### config.mk
export PLATFORM = ihp-sg13g2
export DESIGN_NAME = qdr_burst_sram
export DESIGN_NICKNAME = d
export VERILOG_FILES = /design/src/rtl/qdr_pkg.sv /design/src/rtl/qdr_burst_ctr.sv /design/src/rtl/qdr_burst_sram.sv
export SDC_FILE = /design/constraint.sdc
export NUM_CORES = 1
export LEC_CHECK = 0
export ABC_AREA = 1
export BUFFER_PORTS_ARGS = -buffer_cell sg13g2_buf_2
export CAP_MARGIN = 40
export CORE_MARGIN = 20
export CORE_UTILIZATION = 45
export CTS_CLUSTER_SIZE = 7
export DETAILED_ROUTE_END_ITERATION = 7
export PLACE_DENSITY = 0.72
export SYNTH_ARGS = -nofsm -noshare
export SYNTH_HDL_FRONTEND = slang
export SYNTH_SLANG_ARGS = --single-unit
### constraint.sdc
create_clock -name clk -period 1.8 [get_ports clk]
set_input_delay 0.09 -clock clk [delete_from_list [all_inputs] [get_ports clk]]
set_output_delay 0.09 -clock clk [all_outputs]
set_load 0.02 [all_outputs]
### src/rtl/qdr_pkg.sv
// Shared types and default parameters for the QDR-style burst SRAM.
package qdr_pkg;

    typedef enum logic {
        IDLE  = 1'b0,
        BURST = 1'b1
    } burst_state_t;

    localparam int DEF_DATA_W    = 8;
    localparam int DEF_ADDR_W    = 3;
    localparam int DEF_BURST_LEN = 2;

    // A single-beat burst still needs a 1-bit counter to keep the port widths legal.
    function automatic int cnt_width(input int burst_len);
        return (burst_len > 1) ? $clog2(burst_len) : 1;
    endfunction

endpackage

### src/rtl/qdr_burst_ctr.sv
// Per-port burst sequencer: IDLE/BURST FSM, beat counter and wrapping address generator.
module qdr_burst_ctr
    import qdr_pkg::*;
#(
    parameter int ADDR_W    = DEF_ADDR_W,
    parameter int BURST_LEN = DEF_BURST_LEN
) (
    input  logic              clk,
    input  logic              rst,
    input  logic              cmd,
    input  logic [ADDR_W-1:0] addr,
    output logic              ready,
    output logic              fire,
    output logic [ADDR_W-1:0] beat_addr,
    output logic [ADDR_W-1:0] ptr
);

    localparam int              CNT_W     = cnt_width(BURST_LEN);
    localparam logic [CNT_W-1:0] LAST_BEAT = CNT_W'(BURST_LEN - 1);

    burst_state_t      state_q, state_d;
    logic [CNT_W-1:0]  cnt_q, cnt_d;
    logic [ADDR_W-1:0] ptr_q, ptr_d;
    logic              accept;

    assign accept = cmd && (state_q == IDLE);

    // NOTE: every flop is updated with <= so all state samples pre-edge values together.
    always_ff @(posedge clk or posedge rst) begin
        if (rst) begin
            state_q <= IDLE;
            cnt_q   <= '0;
            ptr_q   <= '0;
        end else begin
            state_q <= state_d;
            cnt_q   <= cnt_d;
            ptr_q   <= ptr_d;
        end
    end

    // NOTE: defaults first so no path through the case leaves a target unassigned (no latches).
    always_comb begin
        state_d = state_q;
        cnt_d   = cnt_q;
        unique case (state_q)
            IDLE: begin
                if (accept && (BURST_LEN > 1)) begin
                    state_d = BURST;
                    cnt_d   = CNT_W'(1);
                end
            end
            BURST: begin
                if (cnt_q == LAST_BEAT) begin
                    state_d = IDLE;
                    cnt_d   = '0;
                end else begin
                    cnt_d = cnt_q + CNT_W'(1);
                end
            end
        endcase
    end

    // Beat 0 uses the command address directly; later beats follow the registered pointer.
    always_comb begin
        ready     = (state_q == IDLE);
        fire      = accept || (state_q == BURST);
        beat_addr = accept ? addr : ptr_q;
        ptr_d     = fire ? beat_addr + ADDR_W'(1) : ptr_q;
        ptr       = ptr_q;
    end

endmodule

### src/rtl/qdr_burst_sram.sv
// Single-clock burst SRAM with independent write/read ports.
// Define RD_BYPASS_EN to forward same-edge write data on an address collision.
module qdr_burst_sram
    import qdr_pkg::*;
#(
    parameter int DATA_W    = DEF_DATA_W,
    parameter int ADDR_W    = DEF_ADDR_W,
    parameter int BURST_LEN = DEF_BURST_LEN
) (
    input  logic              clk,
    input  logic              rst,
    input  logic              wr_cmd,
    input  logic [ADDR_W-1:0] wr_addr,
    input  logic [DATA_W-1:0] wr_data,
    output logic              wr_ready,
    input  logic              rd_cmd,
    input  logic [ADDR_W-1:0] rd_addr,
    output logic              rd_ready,
    output logic [DATA_W-1:0] rd_data,
    output logic              rd_valid,
    output logic [ADDR_W-1:0] wr_ptr,
    output logic [ADDR_W-1:0] rd_ptr
);

    localparam int DEPTH = 2 ** ADDR_W;

    logic [DATA_W-1:0] mem_q [DEPTH];
    logic [DATA_W-1:0] rd_data_q, rd_data_d, rd_word;
    logic              rd_valid_q, rd_valid_d;
    logic              wr_fire, rd_fire;
    logic [ADDR_W-1:0] wr_beat_addr, rd_beat_addr;

    qdr_burst_ctr #(.ADDR_W(ADDR_W), .BURST_LEN(BURST_LEN)) u_wr_ctr (
        .clk       (clk),
        .rst       (rst),
        .cmd       (wr_cmd),
        .addr      (wr_addr),
        .ready     (wr_ready),
        .fire      (wr_fire),
        .beat_addr (wr_beat_addr),
        .ptr       (wr_ptr)
    );

    qdr_burst_ctr #(.ADDR_W(ADDR_W), .BURST_LEN(BURST_LEN)) u_rd_ctr (
        .clk       (clk),
        .rst       (rst),
        .cmd       (rd_cmd),
        .addr      (rd_addr),
        .ready     (rd_ready),
        .fire      (rd_fire),
        .beat_addr (rd_beat_addr),
        .ptr       (rd_ptr)
    );

    // NOTE: the array has no reset so it maps onto RAM; contents survive rst.
    always_ff @(posedge clk) begin
        if (wr_fire && !rst) begin
            mem_q[wr_beat_addr] <= wr_data;
        end
    end

    always_comb begin
        rd_word = mem_q[rd_beat_addr];
`ifdef RD_BYPASS_EN
        if (wr_fire && (wr_beat_addr == rd_beat_addr)) begin
            rd_word = wr_data;
        end
`endif
        rd_valid_d = rd_fire;
        rd_data_d  = rd_fire ? rd_word : rd_data_q;
    end

    always_ff @(posedge clk or posedge rst) begin
        if (rst) begin
            rd_data_q  <= '0;
            rd_valid_q <= 1'b0;
        end else begin
            rd_data_q  <= rd_data_d;
            rd_valid_q <= rd_valid_d;
        end
    end

    assign rd_data  = rd_data_q;
    assign rd_valid = rd_valid_q;

endmodule

# Word level (Yosys, flattened, before mapping)
# Memories as Yosys holds them, arrays and structs flattened. A register that Yosys moved wholly into a read port is not among the register bits.
# Index checks and enable logic that the tools add are counted.
# W data, S select, Z words.
[op_classes]
addsub = 4
n_mul = 0
n_div = 0
order_cmp = 0
eq_ne = 2
shift = 0
muxes = 16
bitwise_logic = 2
n_reduce_logical = 6
[op_table]
columns = ["cell", "n"]
rows = [
  ["$mux W1", 10],
  ["$pmux W1 S2", 4],
  ["$add A3 B1 Y3 const B", 2],
  ["$mux W3", 2],
  ["$ne A2 B1 Y1 const B", 2],
  ["$logic_and A1 B1 Y1", 3],
  ["$add A1 B1 Y1 const B", 2],
  ["$logic_or A1 B1 Y1", 2],
  ["$not A1 Y1", 2],
  ["$logic_not A1 Y1", 1],
]
[word_totals]
register_bits = 11
latch_bits = 0
mem_bits_rw = 64
mem_bits_ro = 0
in_bits = 18
out_inout_bits = 17
wordCells = 38
mem_count = 1
[memory_table]
columns = ["name", "words", "word_bits", "rd", "rd_clocked_by_memory_dff", "wr", "line_no", "text"]
rows = [
  ["mem_q", 8, 8, 1, 1, 1, "qdr_burst_sram.sv:27", "logic [DATA_W-1:0] mem_q [DEPTH];"],
]

# Longest topological paths before layout
# Gate-level depths: netlist of the first run.
[logic_depth]
word_depth = 6
depth_mapped = 12
depth_no_buf = 12

# Modules after synthesis
# Synthesis of the first run repeated with hierarchy kept, for this count alone.
[hier_totals]
hier_cells = 500
hier_area_um2 = 7526.1
[by_module_without_submodules]
columns = ["mod", "n_inst", "cells_per_inst", "area_per_inst_um2", "seq_area_each_um2"]
rows = [
  ["qdr_burst_sram", 1, 436, 6513.7, 3576.2],
  ["qdr_burst_ctr", 2, 32, 506.2, 244.9],
]

# Worst setup path after synthesis of the first run
# OpenSTA, ideal clock, no wires.
[synth_timing]
kind = "reg-to-reg"
startpoint = "register u_wr_ctr.state_q"
endpoint = "memory mem_q[1][0] (netlist name)"
setup_ns = 0.127
t_arrival_ns = 0.971
required_time_ns = 1.673
slack_ns = 0.702
stages_incl_launch_ff = 10
n_path_buf = 1
period_less_slack_ns = 1.098
path_cell_list = "dfrbpq_1 inv_4 nand2_2 nor2_1 a21oi_2 inv_1 nor3_2 nand2_2 buf_4 o21ai_1"
[synth_between]
elab_chain_len = 6
word_cells_on_any_way = 7
classes_between = "mux (3); bitwise (1); reduce/logical (3)"
[synth_rtl]
columns = ["element", "line_no", "text"]
rows = [
  ["start: declaration", "qdr_burst_ctr.sv:21", "burst_state_t state_q, state_d;"],
  ["start signal: assignment", "qdr_burst_ctr.sv:35", "state_q <= state_d;"],
  ["$not A1 Y1 *", "-", ""],
  ["net wr_ready", "qdr_burst_sram.sv:15", "output logic wr_ready,"],
  ["$logic_and A1 B1 Y1 *", "qdr_burst_ctr.sv:26", "assign accept = cmd && (state_q == IDLE);"],
  ["$logic_or A1 B1 Y1", "qdr_burst_ctr.sv:66", "fire = accept || (state_q == BURST);"],
  ["$logic_and A1 B1 Y1", "qdr_burst_sram.sv:57", "if (wr_fire && !rst) begin"],
  ["$mux W1", "qdr_burst_sram.sv:57", ""],
  ["$mux W1 (not written as such)", "qdr_burst_sram.sv:58", "mem_q[wr_beat_addr] <= wr_data;"],
  ["end: declaration", "qdr_burst_sram.sv:27", ""],
]
# The timed path passes the listed nets; every way through them passes the cells marked *.

# Final worst setup path of the first run
[layout_timing]
startpoint = "register u_rd_ctr.state_q"
endpoint = "register rd_data_q[7] (netlist: rd_data[7]), read port of mem_q"
[layout_between]
elab_chain_len = 3
word_cells_on_any_way = 4
classes_between = "mux (1); bitwise (1); reduce/logical (2)"
[layout_rtl]
columns = ["element", "line_no", "text"]
rows = [
  ["start: declaration", "qdr_burst_ctr.sv:21", ""],
  ["start signal: assignment", "qdr_burst_ctr.sv:35", ""],
  ["$not A1 Y1", "-", ""],
  ["$logic_and A1 B1 Y1", "qdr_burst_ctr.sv:26", ""],
  ["$mux W3 / $logic_or A1 B1 Y1 (equally long branches)", "qdr_burst_ctr.sv:67, qdr_burst_ctr.sv:66", ""],
  ["end: declaration", "qdr_burst_sram.sv:28", "logic [DATA_W-1:0] rd_data_q, rd_data_d, rd_word;"],
]
# Parallel ways exist; a longest one is shown, timed or not.
# A chain may end at the register's enable or synchronous reset.

==> results of run 1 <==
[layout make-up]
type / instances / area [sq um]
repair buffers: 66 / 550
multi-input cells: 321 / 2770
clock buffers: 17 / 392
clock inverters: 13 / 70.8
fillers: 857 / 6750
flip-flops and latches: 83 / 4070
tie cells: 64 / 464
inverters: 34 / 207
[power by group]
part,internal (mW),total (mW),switching [mW]
Combinational,0.843,2.18,1.34
Clock,0.692,1.18,0.485
Sequential,3.65,3.94,0.290
[sequential cells by signal, indices dropped and copies added, names as in the netlist]
name,flops
mem_q,64
rd_data,8
u_rd_ctr.ptr,3
u_wr_ctr.ptr,3
rd_valid,1
u_rd_ctr.cnt_q,1
u_rd_ctr.state_q,1
u_wr_ctr.cnt_q,1
u_wr_ctr.state_q,1
[worst paths after layout]
path                                             from                          end  slack (ns)  cells after the start
min                                            wr_cmd   u_wr_ctr.state_q$_DFF_PP0_        0.05                      3
max reg2reg                u_rd_ctr.state_q$_DFF_PP0_       rd_data[7]$_DFFE_PP0P_        0.33                     13
min in group asynchronous                         rst  u_wr_ctr.ptr[1]$_DFFE_PP0P_        0.14                      2
max in group asynchronous                         rst  u_rd_ctr.ptr[2]$_DFFE_PP0P_        1.37                      3
min reg2reg                     mem_q[7][6]$_DFFE_PP_        mem_q[7][6]$_DFFE_PP_        0.29                      2
max                        u_rd_ctr.state_q$_DFF_PP0_       rd_data[7]$_DFFE_PP0P_        0.33                     13
[kinds of logic (layout without fill, tap and decap cells)]
| family | after synthesis | after routing |
|---|---|---|
| AOI/OAI and AO/OA | 82 | 82 |
| DFF | 83 | 83 |
| buffers and inverters | 48 | 130 |
| xor gates and xnor gates | 2 | 2 |
| and+or+nand+nor | 237 | 237 |
| other | 1 | 64 |
[through the flow]
stage	total power, mW	instance area (sq um)	util	hold slack [ns]	worst slack (ns)
after floorplan	5.42	7670	-	0.237	0.702
after global placement	6.05	8040	0.526	0.275	0.393
after detailed placement	6.13	8040	0.526	0.280	0.342
after CTS	7.33	8520	0.558	0.0339	0.328
after global routing	7.74	8520	0.558	0.0497	0.194
final	7.30	8520	0.558	0.0497	0.325
[routing by layer]
metal / wire [um] / global-route usage / up-vias / share of wire
Metal4: 405 / 0.00162 / 0 / 0.030
Metal5: 0 / 0 / - / 0
Metal2: 6790 / 0.162 / 1436 / 0.50
Metal1: - / - / 1755 / -
Metal3: 6510 / 0.117 / 52 / 0.48
[cell usage in the layout (no fill, tap or decap)]
master,instances
a21o_1,2
a21oi_1,8
a21oi_2,2
buf_1,31
buf_2,34
buf_4,1
buf_8,16
dfrbpq_1,83
dlygate4sd3_1,1
inv_1,41
inv_2,3
inv_4,3
nand2_1,104
nand2_2,15
nand2b_1,24
nand3_1,49
nand3b_1,1
nor2_1,19
nor2_2,2
nor2b_1,21
nor3_2,2
o21ai_1,70
tiehi,64
xnor2_1,2
[repair_timing]
item	in CTS	in global routing
setup endpoints to repair	0	0
endpoints found under the hold margin	1	0
hold buffers	1	0
[worst max-delay path: stages, from the launching register on]
cell	delay (ns)
dfrbpq_1	0.21
inv_4	0.05
nand2_2	0.09
nand2_1	0.05
nand2_1	0.18
nand2_2	0.08
buf_1	0.18
inv_2	0.14
nand2_1	0.06
nand2_1	0.08
nor2_1	0.08
nor2_1	0.04
nand2_1	0.06
nand2_1	0.05
==> results.py, run 1 <==
metrics = {
    "global_route": {
        "grt_usage": 0.0690,
        "grt_antenna_before_repair": 0,
        "grt_max_degree": 17,
        "grt_pass1_wl_mm": 21.7,
        "grt_pass1_vias": 3425,
        "grt-ovfl-total": 0,
    },
    "logic_synthesis": {
        "ys_top_cells_by_count": "nand2_1, dfrbpq_1, o21ai_1",
        "synthCells": 453,
        "avgSynthCellArea_sq_um": 15.9,
        "synth_compound_area_frac": 0.106,
        "yosys.area_share.simple": 0.274,
        "netlist.area_leader.share": 0.564,
        "synth_comb_area_leader": "simple AND/OR/NAND/NOR gates",
        "synth-seq-area-share": 0.564,
        "synth_largest_area_cell": "dfrbpq_1",
        "synth_most_common_cell": "nand2_1",
        "synth-xor-area-share": 0.00403,
        "ys_ff_latch": 83,
        "synth_cell_type_count": 22,
        "synthMuxAreaShare": 0,
        "synth.top_cells.by_area": "dfrbpq_1, nand2_1, o21ai_1, nand3_1, nand2b_1",
        "syn_area_sq_um": 7210,
        "yosysWarnings": 1,
        "synthFlopType": "dfrbpq_1",
    },
    "route": {
        "first_iter_violations": 143,
        "vias": 3243,
        "route.detailed.drc": 0,
        "avgRoutedWirePerCell_um": 22.9,
        "antenna_left": 0,
        "avgViaCountPerCell": 5.42,
        "totalWireLength_mm": 13.7,
        "firstDrtPassIters": 4,
    },
    "final_layout": {
        "syn2layout_area_growth_pct": 18.1,
        "fin_cells": 598,
        "antennaDiodeCount": 0,
        "drive_gt1_frac": 0.130,
        "fin_nets": 605,
    },
    "clocking": {
        "htreeDepth": 4,
        "clock_path_buffers": 2,
        "insertion_delay_ns": 0.33,
        "tritoncts": "done",
        "cts_root_buf": "buf_4",
        "postCtsSetupBuffers": 0,
        "clkSinkCount": 83,
        "cts.repair.resized": 0,
        "cts_made_buffers": 17,
        "path_clk_slew_ns": 0.03,
    },
    "status": {
        "failed_checks": "fanout limit",
        "status": "finished with violations",
    },
    "sta": {
        "fin_skew_ns": 0.00177,
        "hold_violations": 0,
        "tightest_slew_ns": 0.476,
        "drv_fanout": 1,
        "finalCritPeriodShare": 0.819,
        "min_period_ns": 1.47,
        "rsz0062_at_grt": "no",
        "clock.fmax_ghz": 0.678,
        "setup_viol": 0,
        "setup-tns-final_ns": 0,
        "slew_headroom": 0.810,
        "drv_slew": 0,
    },
    "setup_path": {
        "cp_data_required_time_ns": 2.02,
        "cp_max_fo": 8,
        "cp-start-kind": "flop",
        "end_kind": "flop",
        "worst-setup-path-type": "flop to flop",
        "crit_arrival_ns": 1.69,
    },
    "job": {
        "maxCapViolCount": 0,
    },
    "floorplanning": {
        "die_w_um": 167,
        "ioPinCount": 35,
        "die_h_um": 167,
        "initial_utilization": 0.472,
        "core_area_sq_um": 15300,
        "n_tap_cell": 0,
        "die_area_sq_um": 27800,
        "num_rows": 32,
    },
    "placed_design": {
        "io_buffer_count": 34,
        "dp_hpwl_mm": 10.6,
        "gp_congestion": 0.558,
        "dp_cells": 567,
    },
    "power_and_ir_drop": {
        "ir_worst_vdd_v": 0.0167,
        "leakage_nw": 463,
        "powerDensity_nw_per_um2": 857,
    },
    "hold_path": {
        "worst_hold_path_type": "input pin to flop",
    },
}
(Power assumes the default switching activity.)
==> run 2: changes to the inputs <==
==> constraint.sdc (replaced) <==
create_clock -name clk -period 1.4 [get_ports clk]
set_input_delay 0.07 -clock clk [delete_from_list [all_inputs] [get_ports clk]]
set_output_delay 0.07 -clock clk [all_outputs]
set_load 0.02 [all_outputs]
==> run 2 against run 1 <==
Net effect: clock skew rose by 0.0017 ns; via count rose by 2.6%; die area did not move; largest power group unchanged; critical path depth fell by 3; the flow still finishes with violations (fanout limit); non-clock buffer count rose by 8; critical path type unchanged; highest routed layer unchanged; clock-buffer cell count did not move; sequential share of layout area fell by 0.77 points; clock power rose by 30%; hold slack got worse by 0.019 ns; first-iteration DRC count rose by 9.8%.
==> results.py, run 2 (synthesized netlist as in run 1, its figures left out) <==
metrics = {
    "setup_path": {
        "cp-start-kind": "flop",
        "crit_slowest_cell": "dfrbpq_1",
        "cp_data_required_time_ns": 1.60,
        "cp_max_fo": 8,
        "path_common_cell": "nand2_2",
        "reg2regPathDepth": 10,
        "crit_family": "buffers and inverters",
        "crit_buf_inv": 4,
        "path_depth": 10,
        "slowest_delay_ns": 0.23,
        "cp_cell_sequence": "inv_4 > nand2_2 > nor2_1 > a21oi_2 > inv_1 > nor3_2 > buf_1 > nand2_2 > buf_4 > o21ai_1",
        "worst-setup-path-type": "flop to flop",
        "crit_arrival_ns": 1.50,
        "end_kind": "flop",
    },
    "final_layout": {
        "layout.area.seq_sq_um": 4070,
        "drive_gt1_frac": 0.155,
        "fin_nets": 613,
        "fillers": 866,
        "top_register": "mem_q",
        "largest_register_ffs": 64,
        "fin_cells": 606,
        "syn2layout_area_growth_pct": 20.0,
        "multi_input_area_sq_um": 2770,
        "antennaDiodeCount": 0,
        "final_common_cell": "nand2_1",
        "most-common-layout-cells": "nand2_1, dfrbpq_1, o21ai_1, tiehi, nand3_1",
    },
    "floorplanning": {
        "die_w_um": 167,
        "num_rows": 32,
        "ioPinCount": 35,
        "die_area_sq_um": 27800,
        "core_area_sq_um": 15300,
        "die_h_um": 167,
        "initial_utilization": 0.472,
        "n_tap_cell": 0,
    },
    "sta": {
        "drv_fanout": 1,
        "drv_slew": 0,
        "slew_headroom": 0.901,
        "fin_skew_ns": 0.00348,
        "setup_ws_ns": 0.102,
        "hold_violations": 0,
        "tightest_slew_ns": 0.249,
        "holdWs_ns": 0.0303,
        "min_period_ns": 1.30,
        "clock.fmax_ghz": 0.770,
        "setup_viol": 0,
        "finalCritPeriodShare": 0.927,
    },
    "route": {
        "antenna_left": 0,
        "first_iter_violations": 157,
        "vias": 3327,
        "avgRoutedWirePerCell_um": 21.9,
        "totalWireLength_mm": 13.3,
        "avgViaCountPerCell": 5.49,
        "firstDrtPassIters": 4,
        "route.detailed.drc": 0,
    },
    "global_route": {
        "grt_antenna_before_repair": 0,
        "grt_max_degree": 17,
        "grt-ovfl-total": 0,
        "grt_usage": 0.0659,
        "grt_pass1_vias": 3347,
        "grt_pass1_wl_mm": 21.1,
    },
    "power_and_ir_drop": {
        "ir_worst_vdd_v": 0.0170,
        "powerDensity_nw_per_um2": 1090,
        "power_mw": 9.48,
        "leakage_nw": 454,
    },
    "placed_design": {
        "dp_cells": 569,
        "pre_cts_ws_ns": 0.0170,
        "gp_congestion": 0.541,
        "dp_hpwl_mm": 10.4,
        "io_buffer_count": 34,
    },
    "clocking": {
        "htreeDepth": 4,
        "clock_path_buffers": 2,
        "cts_root_buf": "buf_4",
        "cts_made_buffers": 17,
        "clkSinkCount": 83,
        "tritoncts": "done",
        "path_clk_slew_ns": 0.03,
        "insertion_delay_ns": 0.33,
    },
    "status": {
        "status": "finished with violations",
        "failed_checks": "fanout limit",
    },
    "hold_path": {
        "hold_depth": 3,
        "worst_hold_path_type": "input pin to flop",
    },
    "job": {
        "maxCapViolCount": 0,
    },
}
run 2: cell types whose count changed in the layout (fill, tap and decap cells not counted):
cell | before | now
buf_8 | 16 | 18
buf_4 | 1 | 5
buf_2 | 34 | 43
buf_1 | 31 | 24
nor2_1 | 19 | 18
nor2_2 | 2 | 3
run 2: worst min-delay path, cell delays in order:
cell and delay [ns]:
buf_2 0.06, nor2_1 0.09, a21oi_1 0.07
run 2: timing repair:
action	CTS	global route
setup buffers	0	6
hold buffers	1	0
endpoints found under the setup margin	0	50
endpoints found under the hold margin	1	0
gates resized for setup	0	9
run 2: layout make-up:
cell class | instances | area share
Tie cell | 64 | 0.0537
Clock inverter | 13 | 0.00817
Sequential cell | 83 | 0.470
Multi-Input combinational cell | 321 | 0.320
Clock buffer | 17 | 0.0453
Timing Repair Buffer | 74 | 0.0792
Inverter | 34 | 0.0239
run 2: worst paths after layout:
kind	start	end	slack (ns)
max in group asynchronous	rst	rd_data[4]$_DFFE_PP0P_	1.01
hold / removal	wr_cmd	u_wr_ctr.state_q$_DFF_PP0_	0.03
setup / recovery	u_wr_ctr.state_q$_DFF_PP0_	mem_q[3][5]$_DFFE_PP_	0.10
min in group asynchronous	rst	u_rd_ctr.ptr[1]$_DFFE_PP0P_	0.07
setup reg to reg	u_wr_ctr.state_q$_DFF_PP0_	mem_q[3][5]$_DFFE_PP_	0.10
hold reg to reg	mem_q[1][0]$_DFFE_PP_	mem_q[1][0]$_DFFE_PP_	0.29
run 2: routing by layer:
layer	vias to the layer above	global-route usage	routed length [um]
Metal1	1769	-	-
Metal2	1518	0.153	6650
Metal3	40	0.114	6430
Metal4	0	0	198
Metal5	-	0	0
run 2: metrics by stage:
stage | cell area, sq um | setup TNS, ns | utilization
final | 8660 | 0 | 0.567
after global routing | 8660 | -0.227 | 0.567
after CTS | 8570 | 0 | 0.561
after detailed placement | 8090 | 0 | 0.530
after global placement | 8090 | 0 | 0.530
after floorplan | 7670 | 0 | -
run 2: power breakdown:
| part | internal, mW | switching, mW |
|---|---|---|
| sequential | 4.70 | 0.374 |
| clock | 0.889 | 0.638 |
| combinational | 1.18 | 1.70 |
